**src/rtl/regfile_pkg.sv**
```systemverilog
// regfile_pkg: shared defaults, index/data types and index validity helper for regfile_scoreboard
package regfile_pkg;
  localparam int DEF_DATA_W   = 64;
  localparam int DEF_NUM_REGS = 32;
  localparam int DEF_NUM_RD   = 2;
  localparam int DEF_ZERO_REG = 31;
  localparam int DEF_ADDR_W   = $clog2(DEF_NUM_REGS);
  localparam int ZERO_REG     = DEF_ZERO_REG;
  typedef logic [DEF_ADDR_W-1:0] reg_idx_t;
  typedef logic [DEF_DATA_W-1:0] reg_data_t;
  function automatic logic idx_ok(int idx, int num_regs, int zero_reg);
    return (idx < num_regs) && (idx != zero_reg);
  endfunction
endpackage

```
**src/rtl/regfile_scoreboard_if.sv**
```systemverilog
// regfile_scoreboard_if: writeback, read-port and issue signals of the register file scoreboard
interface regfile_scoreboard_if
  import regfile_pkg::*;
#(
  parameter int DATA_W   = DEF_DATA_W,
  parameter int NUM_REGS = DEF_NUM_REGS,
  parameter int NUM_RD   = DEF_NUM_RD
) ();
  localparam int ADDR_W = $clog2(NUM_REGS);
  logic                     RegWrite;
  logic [ADDR_W-1:0]        WriteRegister;
  logic [DATA_W-1:0]        WriteData;
  logic [NUM_RD*ADDR_W-1:0] rd_addr;
  logic [NUM_RD*DATA_W-1:0] rd_data;
  logic [NUM_RD-1:0]        rd_busy;
  logic                     issue_valid;
  logic [ADDR_W-1:0]        issue_reg;
  logic                     issue_ready;
  logic [ADDR_W:0]          busy_count;
  modport master (
    output RegWrite, WriteRegister, WriteData, rd_addr, issue_valid, issue_reg,
    input  rd_data, rd_busy, issue_ready, busy_count
  );
  modport slave (
    input  RegWrite, WriteRegister, WriteData, rd_addr, issue_valid, issue_reg,
    output rd_data, rd_busy, issue_ready, busy_count
  );
endinterface

```
**src/rtl/regfile_read_port.sv**
```systemverilog
// regfile_read_port: one combinational read port with zero/range masking; REGFILE_BYPASS_EN adds write forwarding
module regfile_read_port
  import regfile_pkg::*;
#(
  parameter int DATA_W   = DEF_DATA_W,
  parameter int NUM_REGS = DEF_NUM_REGS,
  parameter int ZERO_REG = DEF_ZERO_REG,
  parameter int ADDR_W   = $clog2(NUM_REGS)
) (
  input  logic [ADDR_W-1:0]   i_addr,
  input  logic [DATA_W-1:0]   i_regs [NUM_REGS],
  input  logic [NUM_REGS-1:0] i_busy,
  input  logic                i_wr_en,
  input  logic [ADDR_W-1:0]   i_wr_addr,
  input  logic [DATA_W-1:0]   i_wr_data,
  output logic [DATA_W-1:0]   o_data,
  output logic                o_busy
);
`ifdef REGFILE_BYPASS_EN
  localparam bit BYPASS = 1'b1;
`else
  localparam bit BYPASS = 1'b0;
`endif
  logic w_ok;
  logic w_byp;
  // select the addressed register, forcing 0/not-busy for the zero register and out-of-range indices
  always_comb begin
    w_ok   = idx_ok(32'(i_addr), NUM_REGS, ZERO_REG);
    w_byp  = BYPASS && i_wr_en && (i_wr_addr == i_addr);
    o_data = !w_ok ? '0 : w_byp ? i_wr_data : i_regs[i_addr];
    o_busy = w_ok && !w_byp && i_busy[i_addr];
  end
endmodule

```
**src/rtl/regfile_scoreboard.sv**
```systemverilog
// regfile_scoreboard: multi-read-port register file with per-register busy scoreboard (option: REGFILE_BYPASS_EN)
module regfile_scoreboard
  import regfile_pkg::*;
#(
  parameter int DATA_W   = DEF_DATA_W,
  parameter int NUM_REGS = DEF_NUM_REGS,
  parameter int NUM_RD   = DEF_NUM_RD,
  parameter int ZERO_REG = DEF_ZERO_REG
) (
  input logic clk,
  input logic rst_n,
  regfile_scoreboard_if.slave bus
);
  localparam int ADDR_W = $clog2(NUM_REGS);
  localparam int CNT_W  = ADDR_W + 1;
  logic [DATA_W-1:0]        r_regs [NUM_REGS];
  logic [NUM_REGS-1:0]      r_busy;
  logic [CNT_W-1:0]         r_busy_count;
  logic                     w_wr_ok;
  logic                     w_iss_ok;
  logic                     w_ready;
  logic                     w_set;
  logic                     w_clr;
  logic [NUM_REGS-1:0]      w_set_mask;
  logic [NUM_REGS-1:0]      w_clr_mask;
  logic [NUM_RD*DATA_W-1:0] w_rd_data;
  logic [NUM_RD-1:0]        w_rd_busy;
  // qualify writeback and issue; ready looks only at the registered busy bit, never at the write port
  always_comb begin
    w_wr_ok    = bus.RegWrite && idx_ok(32'(bus.WriteRegister), NUM_REGS, ZERO_REG);
    w_iss_ok   = idx_ok(32'(bus.issue_reg), NUM_REGS, ZERO_REG);
    w_ready    = !w_iss_ok || !r_busy[bus.issue_reg];
    w_set      = bus.issue_valid && w_ready && w_iss_ok;
    w_clr      = w_wr_ok && r_busy[bus.WriteRegister];
    w_set_mask = w_set ? NUM_REGS'(1) << bus.issue_reg : '0;
    w_clr_mask = w_wr_ok ? NUM_REGS'(1) << bus.WriteRegister : '0;
  end
  // architectural storage; dropped writes never reach here because w_wr_ok masks them
  always_ff @(posedge clk or negedge rst_n) begin
    if (!rst_n) r_regs <= '{default: '0};
    else if (w_wr_ok) r_regs[bus.WriteRegister] <= bus.WriteData;
  end
  // busy vector with set-over-clear priority and a running count kept equal to its popcount
  always_ff @(posedge clk or negedge rst_n) begin
    if (!rst_n) begin
      r_busy       <= '0;
      r_busy_count <= '0;
    end else begin
      r_busy       <= (r_busy & ~w_clr_mask) | w_set_mask;
      r_busy_count <= r_busy_count + CNT_W'(w_set) - CNT_W'(w_clr);
    end
  end
  for (genvar p = 0; p < NUM_RD; p++) begin : g_rd
    regfile_read_port #(
      .DATA_W  (DATA_W),
      .NUM_REGS(NUM_REGS),
      .ZERO_REG(ZERO_REG)
    ) u_rd (
      .i_addr   (bus.rd_addr[p*ADDR_W +: ADDR_W]),
      .i_regs   (r_regs),
      .i_busy   (r_busy),
      .i_wr_en  (w_wr_ok),
      .i_wr_addr(bus.WriteRegister),
      .i_wr_data(bus.WriteData),
      .o_data   (w_rd_data[p*DATA_W +: DATA_W]),
      .o_busy   (w_rd_busy[p])
    );
  end
  assign bus.rd_data     = w_rd_data;
  assign bus.rd_busy     = w_rd_busy;
  assign bus.issue_ready = w_ready;
  assign bus.busy_count  = r_busy_count;
endmodule

```
**src/flat_wrapper.sv**
```systemverilog
// flat-port wrapper written by rule: the top's interface ports become plain ports
module regfile_scoreboard_flat import regfile_pkg::*;
#(
  parameter int DATA_W   = DEF_DATA_W,
  parameter int NUM_REGS = DEF_NUM_REGS,
  parameter int NUM_RD   = DEF_NUM_RD,
  parameter int ZERO_REG = DEF_ZERO_REG
)
  (clk, rst_n, bus_RegWrite, bus_WriteRegister, bus_WriteData, bus_rd_addr, bus_issue_valid, bus_issue_reg, bus_rd_data, bus_rd_busy, bus_issue_ready, bus_busy_count);
  regfile_scoreboard_if #(.DATA_W(DATA_W), .NUM_REGS(NUM_REGS), .NUM_RD(NUM_RD)) bus_i ();
  input logic clk;
  input logic rst_n;
  input wire logic [$bits(bus_i.RegWrite)-1:0] bus_RegWrite;
  input wire logic [$bits(bus_i.WriteRegister)-1:0] bus_WriteRegister;
  input wire logic [$bits(bus_i.WriteData)-1:0] bus_WriteData;
  input wire logic [$bits(bus_i.rd_addr)-1:0] bus_rd_addr;
  input wire logic [$bits(bus_i.issue_valid)-1:0] bus_issue_valid;
  input wire logic [$bits(bus_i.issue_reg)-1:0] bus_issue_reg;
  output wire logic [$bits(bus_i.rd_data)-1:0] bus_rd_data;
  output wire logic [$bits(bus_i.rd_busy)-1:0] bus_rd_busy;
  output wire logic [$bits(bus_i.issue_ready)-1:0] bus_issue_ready;
  output wire logic [$bits(bus_i.busy_count)-1:0] bus_busy_count;
  assign bus_i.RegWrite = bus_RegWrite;
  assign bus_i.WriteRegister = bus_WriteRegister;
  assign bus_i.WriteData = bus_WriteData;
  assign bus_i.rd_addr = bus_rd_addr;
  assign bus_i.issue_valid = bus_issue_valid;
  assign bus_i.issue_reg = bus_issue_reg;
  assign bus_rd_data = bus_i.rd_data;
  assign bus_rd_busy = bus_i.rd_busy;
  assign bus_issue_ready = bus_i.issue_ready;
  assign bus_busy_count = bus_i.busy_count;
  regfile_scoreboard #(.DATA_W(DATA_W), .NUM_REGS(NUM_REGS), .NUM_RD(NUM_RD), .ZERO_REG(ZERO_REG)) u_core (.clk(clk), .rst_n(rst_n), .bus(bus_i));
endmodule
```
**config.mk**
```make
export PLATFORM = ihp-sg13g2
export DESIGN_NAME = regfile_scoreboard_flat
export DESIGN_NICKNAME = d
export VERILOG_FILES = /design/src/rtl/regfile_pkg.sv /design/src/rtl/regfile_scoreboard_if.sv /design/src/rtl/regfile_read_port.sv /design/src/rtl/regfile_scoreboard.sv /design/src/flat_wrapper.sv
export SDC_FILE = /design/constraint.sdc
export NUM_CORES = 2
export LEC_CHECK = 0
export BUFFER_PORTS_ARGS = -buffer_cell sg13g2_buf_2
export CORE_UTILIZATION = 40
export CTS_BUF_LIST = sg13g2_buf_16
export DETAILED_ROUTE_END_ITERATION = 7
export GPL_TIMING_DRIVEN = 0
export SYNTH_ARGS = -nofsm -noshare
export SYNTH_HDL_FRONTEND = slang
export SYNTH_SLANG_ARGS = --single-unit
export TNS_END_PERCENT = 1
```
**constraint.sdc**
```tcl
create_clock -name clk -period 1.39 [get_ports clk]
set_input_delay 0.139 -clock clk [delete_from_list [all_inputs] [get_ports clk]]
set_output_delay 0.139 -clock clk [all_outputs]
set_load 0.02 [all_outputs]
```
# Yosys cells after proc, flatten, opt, wreduce, memory -nomap -nowiden
# Index checks and enable logic that the tools add are counted.
[totals]
ff_bits = 2086
input_bits = 88
out_inout_bits = 137
wordCells = 87
[op_classes]
addsub = 2
order_cmp = 8
eq_ne = 4
shift = 2
mux = 21
n_bitwise = 6
n_reduce_logical = 10
[ops]
columns = ["cell", "count"]
rows = [
  ["bitwise mux 2048 bit", 1],
  ["binary-select mux 64 bit (select 5 bit)", 2],
  ["two-way mux 64 bit", 7],
  ["demux 64 bit (select 5 bit)", 1],
  ["two-way mux 32 bit", 2],
  ["<< shifter 1 x 5 -> 32 bit (first input constant)", 2],
  ["bitwise AND 32 bit", 1],
  ["NOT 32 bit", 1],
  ["bitwise OR 32 bit", 1],
  ["less-than comparator 5 x 6 -> 1 bit (second input constant)", 4],
  ["binary-select mux 1 bit (select 5 bit)", 4],
  ["!= test 5 x 1 -> 1 bit (second input constant)", 4],
  [">= comparator 6 bit (second input constant)", 3],
  ["NOT 5 -> 6 bit", 3],
  ["logical AND 1 bit", 7],
  ["adder 6 x 1 -> 6 bit", 1],
  ["less-than comparator 6 x 1 -> 1 bit (second input constant)", 1],
  ["subtractor 6 x 1 -> 6 bit", 1],
  ["two-way mux 1 bit", 4],
  ["logical NOT 1 bit", 2],
  ["logical OR 1 bit", 1],
]

# Longest topological paths before layout
[depth]
depth_word = 8
ltp_mapped = 13
depth_no_buf = 7

# Modules after synthesis
# Synthesis repeated with hierarchy kept, for this count alone.
[unflattened]
hier_cells = 7937
area_unflattened_um2 = 207223.0
[modules_own_cells]
columns = ["module", "n_inst", "cells_per_inst", "area_each_um2", "seq_area_each_um2"]
rows = [
  ["regfile_scoreboard", 1, 4767, 142715.2, 99006.4],
  ["regfile_read_port", 2, 1585, 32253.9, 0.0],
]

# Worst setup path before layout
# Ideal clock, no wire load.
[synth_timing]
path_type = "input port to output port"
start = "input bus_rd_addr[7]"
end = "output bus_rd_busy[1]"
arrival_time_ps = 1307
required_ps = 1251
path_slack_ps = -56
stages = 8
n_path_buf = 5
path_cell_list = "buf_2 buf_2 buf_4 buf_2 mux4_1 mux4_1 mux2_1 buf_1"
[synth_via]
elab_chain_len = 3
word_cells_on_any_way = 4
cone_classes = "eq/ne (1); mux (2); reduce/logical (1)"
[synth_rtl]
columns = ["item", "line", "source"]
rows = [
  ["start, declared", "flat_wrapper.sv:16", "input wire logic [$bits(bus_i.rd_addr)-1:0] bus_rd_addr;"],
  ["binary-select mux 1 bit (select 5 bit)", "regfile_read_port.sv:31", "o_busy = w_ok && !w_byp && i_busy[i_addr];"],
  ["two-way mux 1 bit (implied by the code)", "regfile_read_port.sv:31", ""],
  ["logical AND 1 bit (*)", "regfile_read_port.sv:31", ""],
  ["end, declared", "flat_wrapper.sv:20", "output wire logic [$bits(bus_i.rd_busy)-1:0] bus_rd_busy;"],
]
# Mark *: on every way between the ends. The rest lies on a longest branch, timed or not. The select of a mux whose other input is x is not followed.

# Worst setup path after layout
[layout_timing]
start = "input bus_rd_addr[5]"
end = "output bus_rd_data[105]"
[layout_via]
elab_chain_len = 5
word_cells_on_any_way = 6
cone_classes = "eq/ne (1); mux (4); bitwise (1)"
[layout_rtl]
columns = ["item", "line", "source"]
rows = [
  ["NOT 5 -> 6 bit (implied by the code)", "regfile_read_port.sv:30", "o_data = !w_ok ? '0 : w_byp ? i_wr_data : i_regs[i_addr];"],
  ["binary-select mux 64 bit (select 5 bit)", "regfile_read_port.sv:30", ""],
  ["two-way mux 64 bit (implied by the code) (2 in a row)", "regfile_read_port.sv:30", ""],
  ["two-way mux 64 bit (*)", "regfile_read_port.sv:30", ""],
  ["end, declared", "flat_wrapper.sv:19", "output wire logic [$bits(bus_i.rd_data)-1:0] bus_rd_data;"],
]
# Marked as above.

==> flow_summary.ini <==
[status]
status = finished with violations
failed_checks = fanout limit, setup timing

[timing]
rsz0062_at_grt = yes
finalHoldViolations = 0
fanout_violations = 1
post-route-min-period_ns = 2.00
setup_ws_ns = -0.607
worstMarginPinSlew_ns = 0.695
timing.fmax_ghz = 0.501
fin_crit_sh_pct = 144
final.setup_skew_ns = 0.0129
slew-limit-headroom_pct = 72.3
finalSetupViolations = 1664
report.final.slew_viol_count = 0

[worst_setup_path]
worstSetupStartpoint = bus_rd_addr[5]
startpoint_type = primary input
worstRegToRegCells = 11
crit_fanout = 8
crit_path_end_kind = output port
cp-endpoint = bus_rd_data[105]
crit_type = in -> out
reg2reg_to = u_core.bus.busy_count[4]$_DFF_PN0_
rrSetupSlack_ns = -0.29
r2r-start = u_core.r_busy[21]$_DFF_PN0_
critPathArrivalTime_ns = 1.86
required_ns = 1.25

[route]
vias = 79500
wirelength_um = 688000
dr.pass1.iters = 5
drc = 0
post_drt_wl_per_cell_um = 77.7
ant_nets = 0
drtIter0Drc = 7957
avgViaCountPerCell = 8.98

[yosys]
synth_cell_types = 35
yosysTopAreaCellShare_pct = 49.7
ys.warnings.count = 1
syn_inst = 7104
synth.net_count = 7192
syn-cell-area_mm2 = 0.199
synth_seq_area_share_pct = 49.7
synthFlopType = dfrbpq_1
synth_area_leaders = dfrbpq_1 50%, mux4_1 22%, mux2_1 20%, buf_1 1.5%, buf_8 1.3%
synthTopCellsByCount = 2155 x mux2_1, 2021 x dfrbpq_1, 1147 x mux4_1
synth.most_common_cell = mux2_1
syn_area_per_cell_um2 = 28.1
synth-seq-cells = 2021
synth_area_leader_cell = dfrbpq_1

[floorplanning]
start_util_pct = 40.2
io_pins = 225
core-area_mm2 = 0.496
rows = 186
die_width_um = 741
die-area_mm2 = 0.549
num_tap_cells = 0
die_height_um = 741

[finish]
layout.nets = 8939
final_layout_size_suffix_gt1_share_pct = 20.5
fin_area_mm2 = 0.236
area_growth_pct = 18.4
n_fill_cell = 25700

[grt]
grt_first_pass_wirelength_um = 889000
grt_overflow = 0
grt_use_total_pct = 15.5
grt_max_degree = 17
antenna_found_initial = 17
grt_pass1_vias = 78600

[min_path]
hp-class = in -> reg

[clock_network]
cts-root-buf = buf_16
clockBufferDepth = 4
insertion_delay_ns = 0.47
cts_tree = built
cts_inserted_buffers = 334
h-tree-depth = 6
cts_sinks = 2021
cts.clk_slew.worst_paths_ns = 0.03

[placement]
hpwl_um = 535000
place_area_mm2 = 0.209
routabilityCongestion = 0.496
portBuffers = 141

[power_and_ir_drop]
pwr_density_cell_mw_per_mm2 = 776
vdd_ir_drop_max_mv = 12.2
finalPower_mw = 183
power_leakage_nw = 18500

[flow_run]
drv_cap = 0
[worst min-delay path by stage]
stage	start	endpoint	cells after the start
after global routing	bus_WriteRegister[2]	u_core.r_regs[255]$_DFFE_PN0P_	6
after CTS	bus_WriteRegister[2]	u_core.r_regs[255]$_DFFE_PN0P_	6
after floorplan	rst_n	u_core.bus.busy_count[0]$_DFF_PN0_	0
final	bus_issue_reg[4]	u_core.bus.busy_count[1]$_DFF_PN0_	5
after detailed placement	u_core.bus.busy_count[5]$_DFF_PN0_	u_core.bus.busy_count[5]$_DFF_PN0_	1
after global placement	u_core.bus.busy_count[5]$_DFF_PN0_	u_core.bus.busy_count[5]$_DFF_PN0_	1
[layout make-up]
| type | count | area (um2) | area share, % |
|---|---|---|---|
| Clock inverter | 2 | 12.7 | 0.00538 |
| Multi-Input combinational cell | 4158 | 90700 | 38.4 |
| Buffer | 917 | 12900 | 5.48 |
| Clock buffer | 337 | 15300 | 6.48 |
| Timing Repair Buffer | 1411 | 17800 | 7.53 |
| Inverter | 8 | 52.6 | 0.0223 |
| Antenna cell | 1 | 5.44 | 0.00231 |
| Sequential cell | 2021 | 99300 | 42.1 |
[registers in the layout, summed over array words and instances, names as in the netlist]
signal and cells:
u_core.bus.busy_count 6, u_core.r_busy 31, u_core.r_regs 1984
[where the power goes]
group | internal (mW) | switching, mW
sequential | 93.7 | 5.74
combinational | 16.7 | 12.3
clock | 35.3 | 19.3
[kinds of logic after synthesis]
| logic type | Yosys count | share of synthesized area [%] |
|---|---|---|
| flip-flops | 2021 | 49.7 |
| XOR/XNOR | 7 | 0.0510 |
| AND/OR/NAND/NOR | 451 | 1.87 |
| AO/OA/AOI/OAI | 398 | 1.85 |
| buffers and inverters | 925 | 5.00 |
| multiplexers | 3302 | 41.6 |
[what timing repair did]
item | CTS | global route
setup endpoints to repair | 3170 | 1846
pin swaps | 26 | 48
resized for setup | 1399 | 412
hold endpoints to repair | 649 | 0
setup buffers | 57 | 34
hold buffers | 78 | 0
[placed cells by master (no fill, tap or decap), types with 18 or more instances in the layout]
cell type,count
a21oi_1,133
a21oi_2,28
buf_1,1035
buf_16,422
buf_2,389
buf_4,322
buf_8,419
dfrbpq_1,1882
dfrbpq_2,139
dlygate4sd3_1,78
mux2_1,2103
mux2_2,52
mux4_1,1147
nand2_1,169
nand2_2,18
nand2b_1,27
nand3_1,21
nor2_1,43
nor2b_1,120
o21ai_1,217
[through the flow]
| stage | worst slack [ns] | util (%) | setup TNS (ns) | hold WS, ns | instances |
|---|---|---|---|---|---|
| finish | -0.607 | 47.6 | -253.92 | 0.196 | 8855 |
| global route | -0.714 | 47.6 | -108.38 | 0.0232 | 8855 |
| CTS | -0.627 | 47.2 | -393.67 | 0.0288 | 8817 |
| detailed placement | -2.66 | 42.1 | -4095.04 | 0.280 | 8344 |
| global placement | -25.25 | 40.5 | - | 0.276 | 7245 |
| floorplan | -0.0422 | - | -0.692 | 0.236 | 7104 |
[metal layers]
layer	wire, um	track usage, %	vias up
Metal1	-	-	33600
Metal2	298000	33.1	40700
Metal4	60200	2.47	471
Metal5	12000	0.740	-
Metal3	318000	26.3	4741
[worst max-delay path, cell delays in order]
cell and delay, ns:
buf_16 0.07, buf_16 0.07, buf_16 0.08, inv_1 0.05, buf_1 0.20, buf_2 0.34
nand3_1 0.15, o21ai_1 0.06, mux4_1 0.18, nand2_1 0.06, o21ai_1 0.23, buf_2 0.23
No activity file was read; power rests on OpenSTA's default activity.
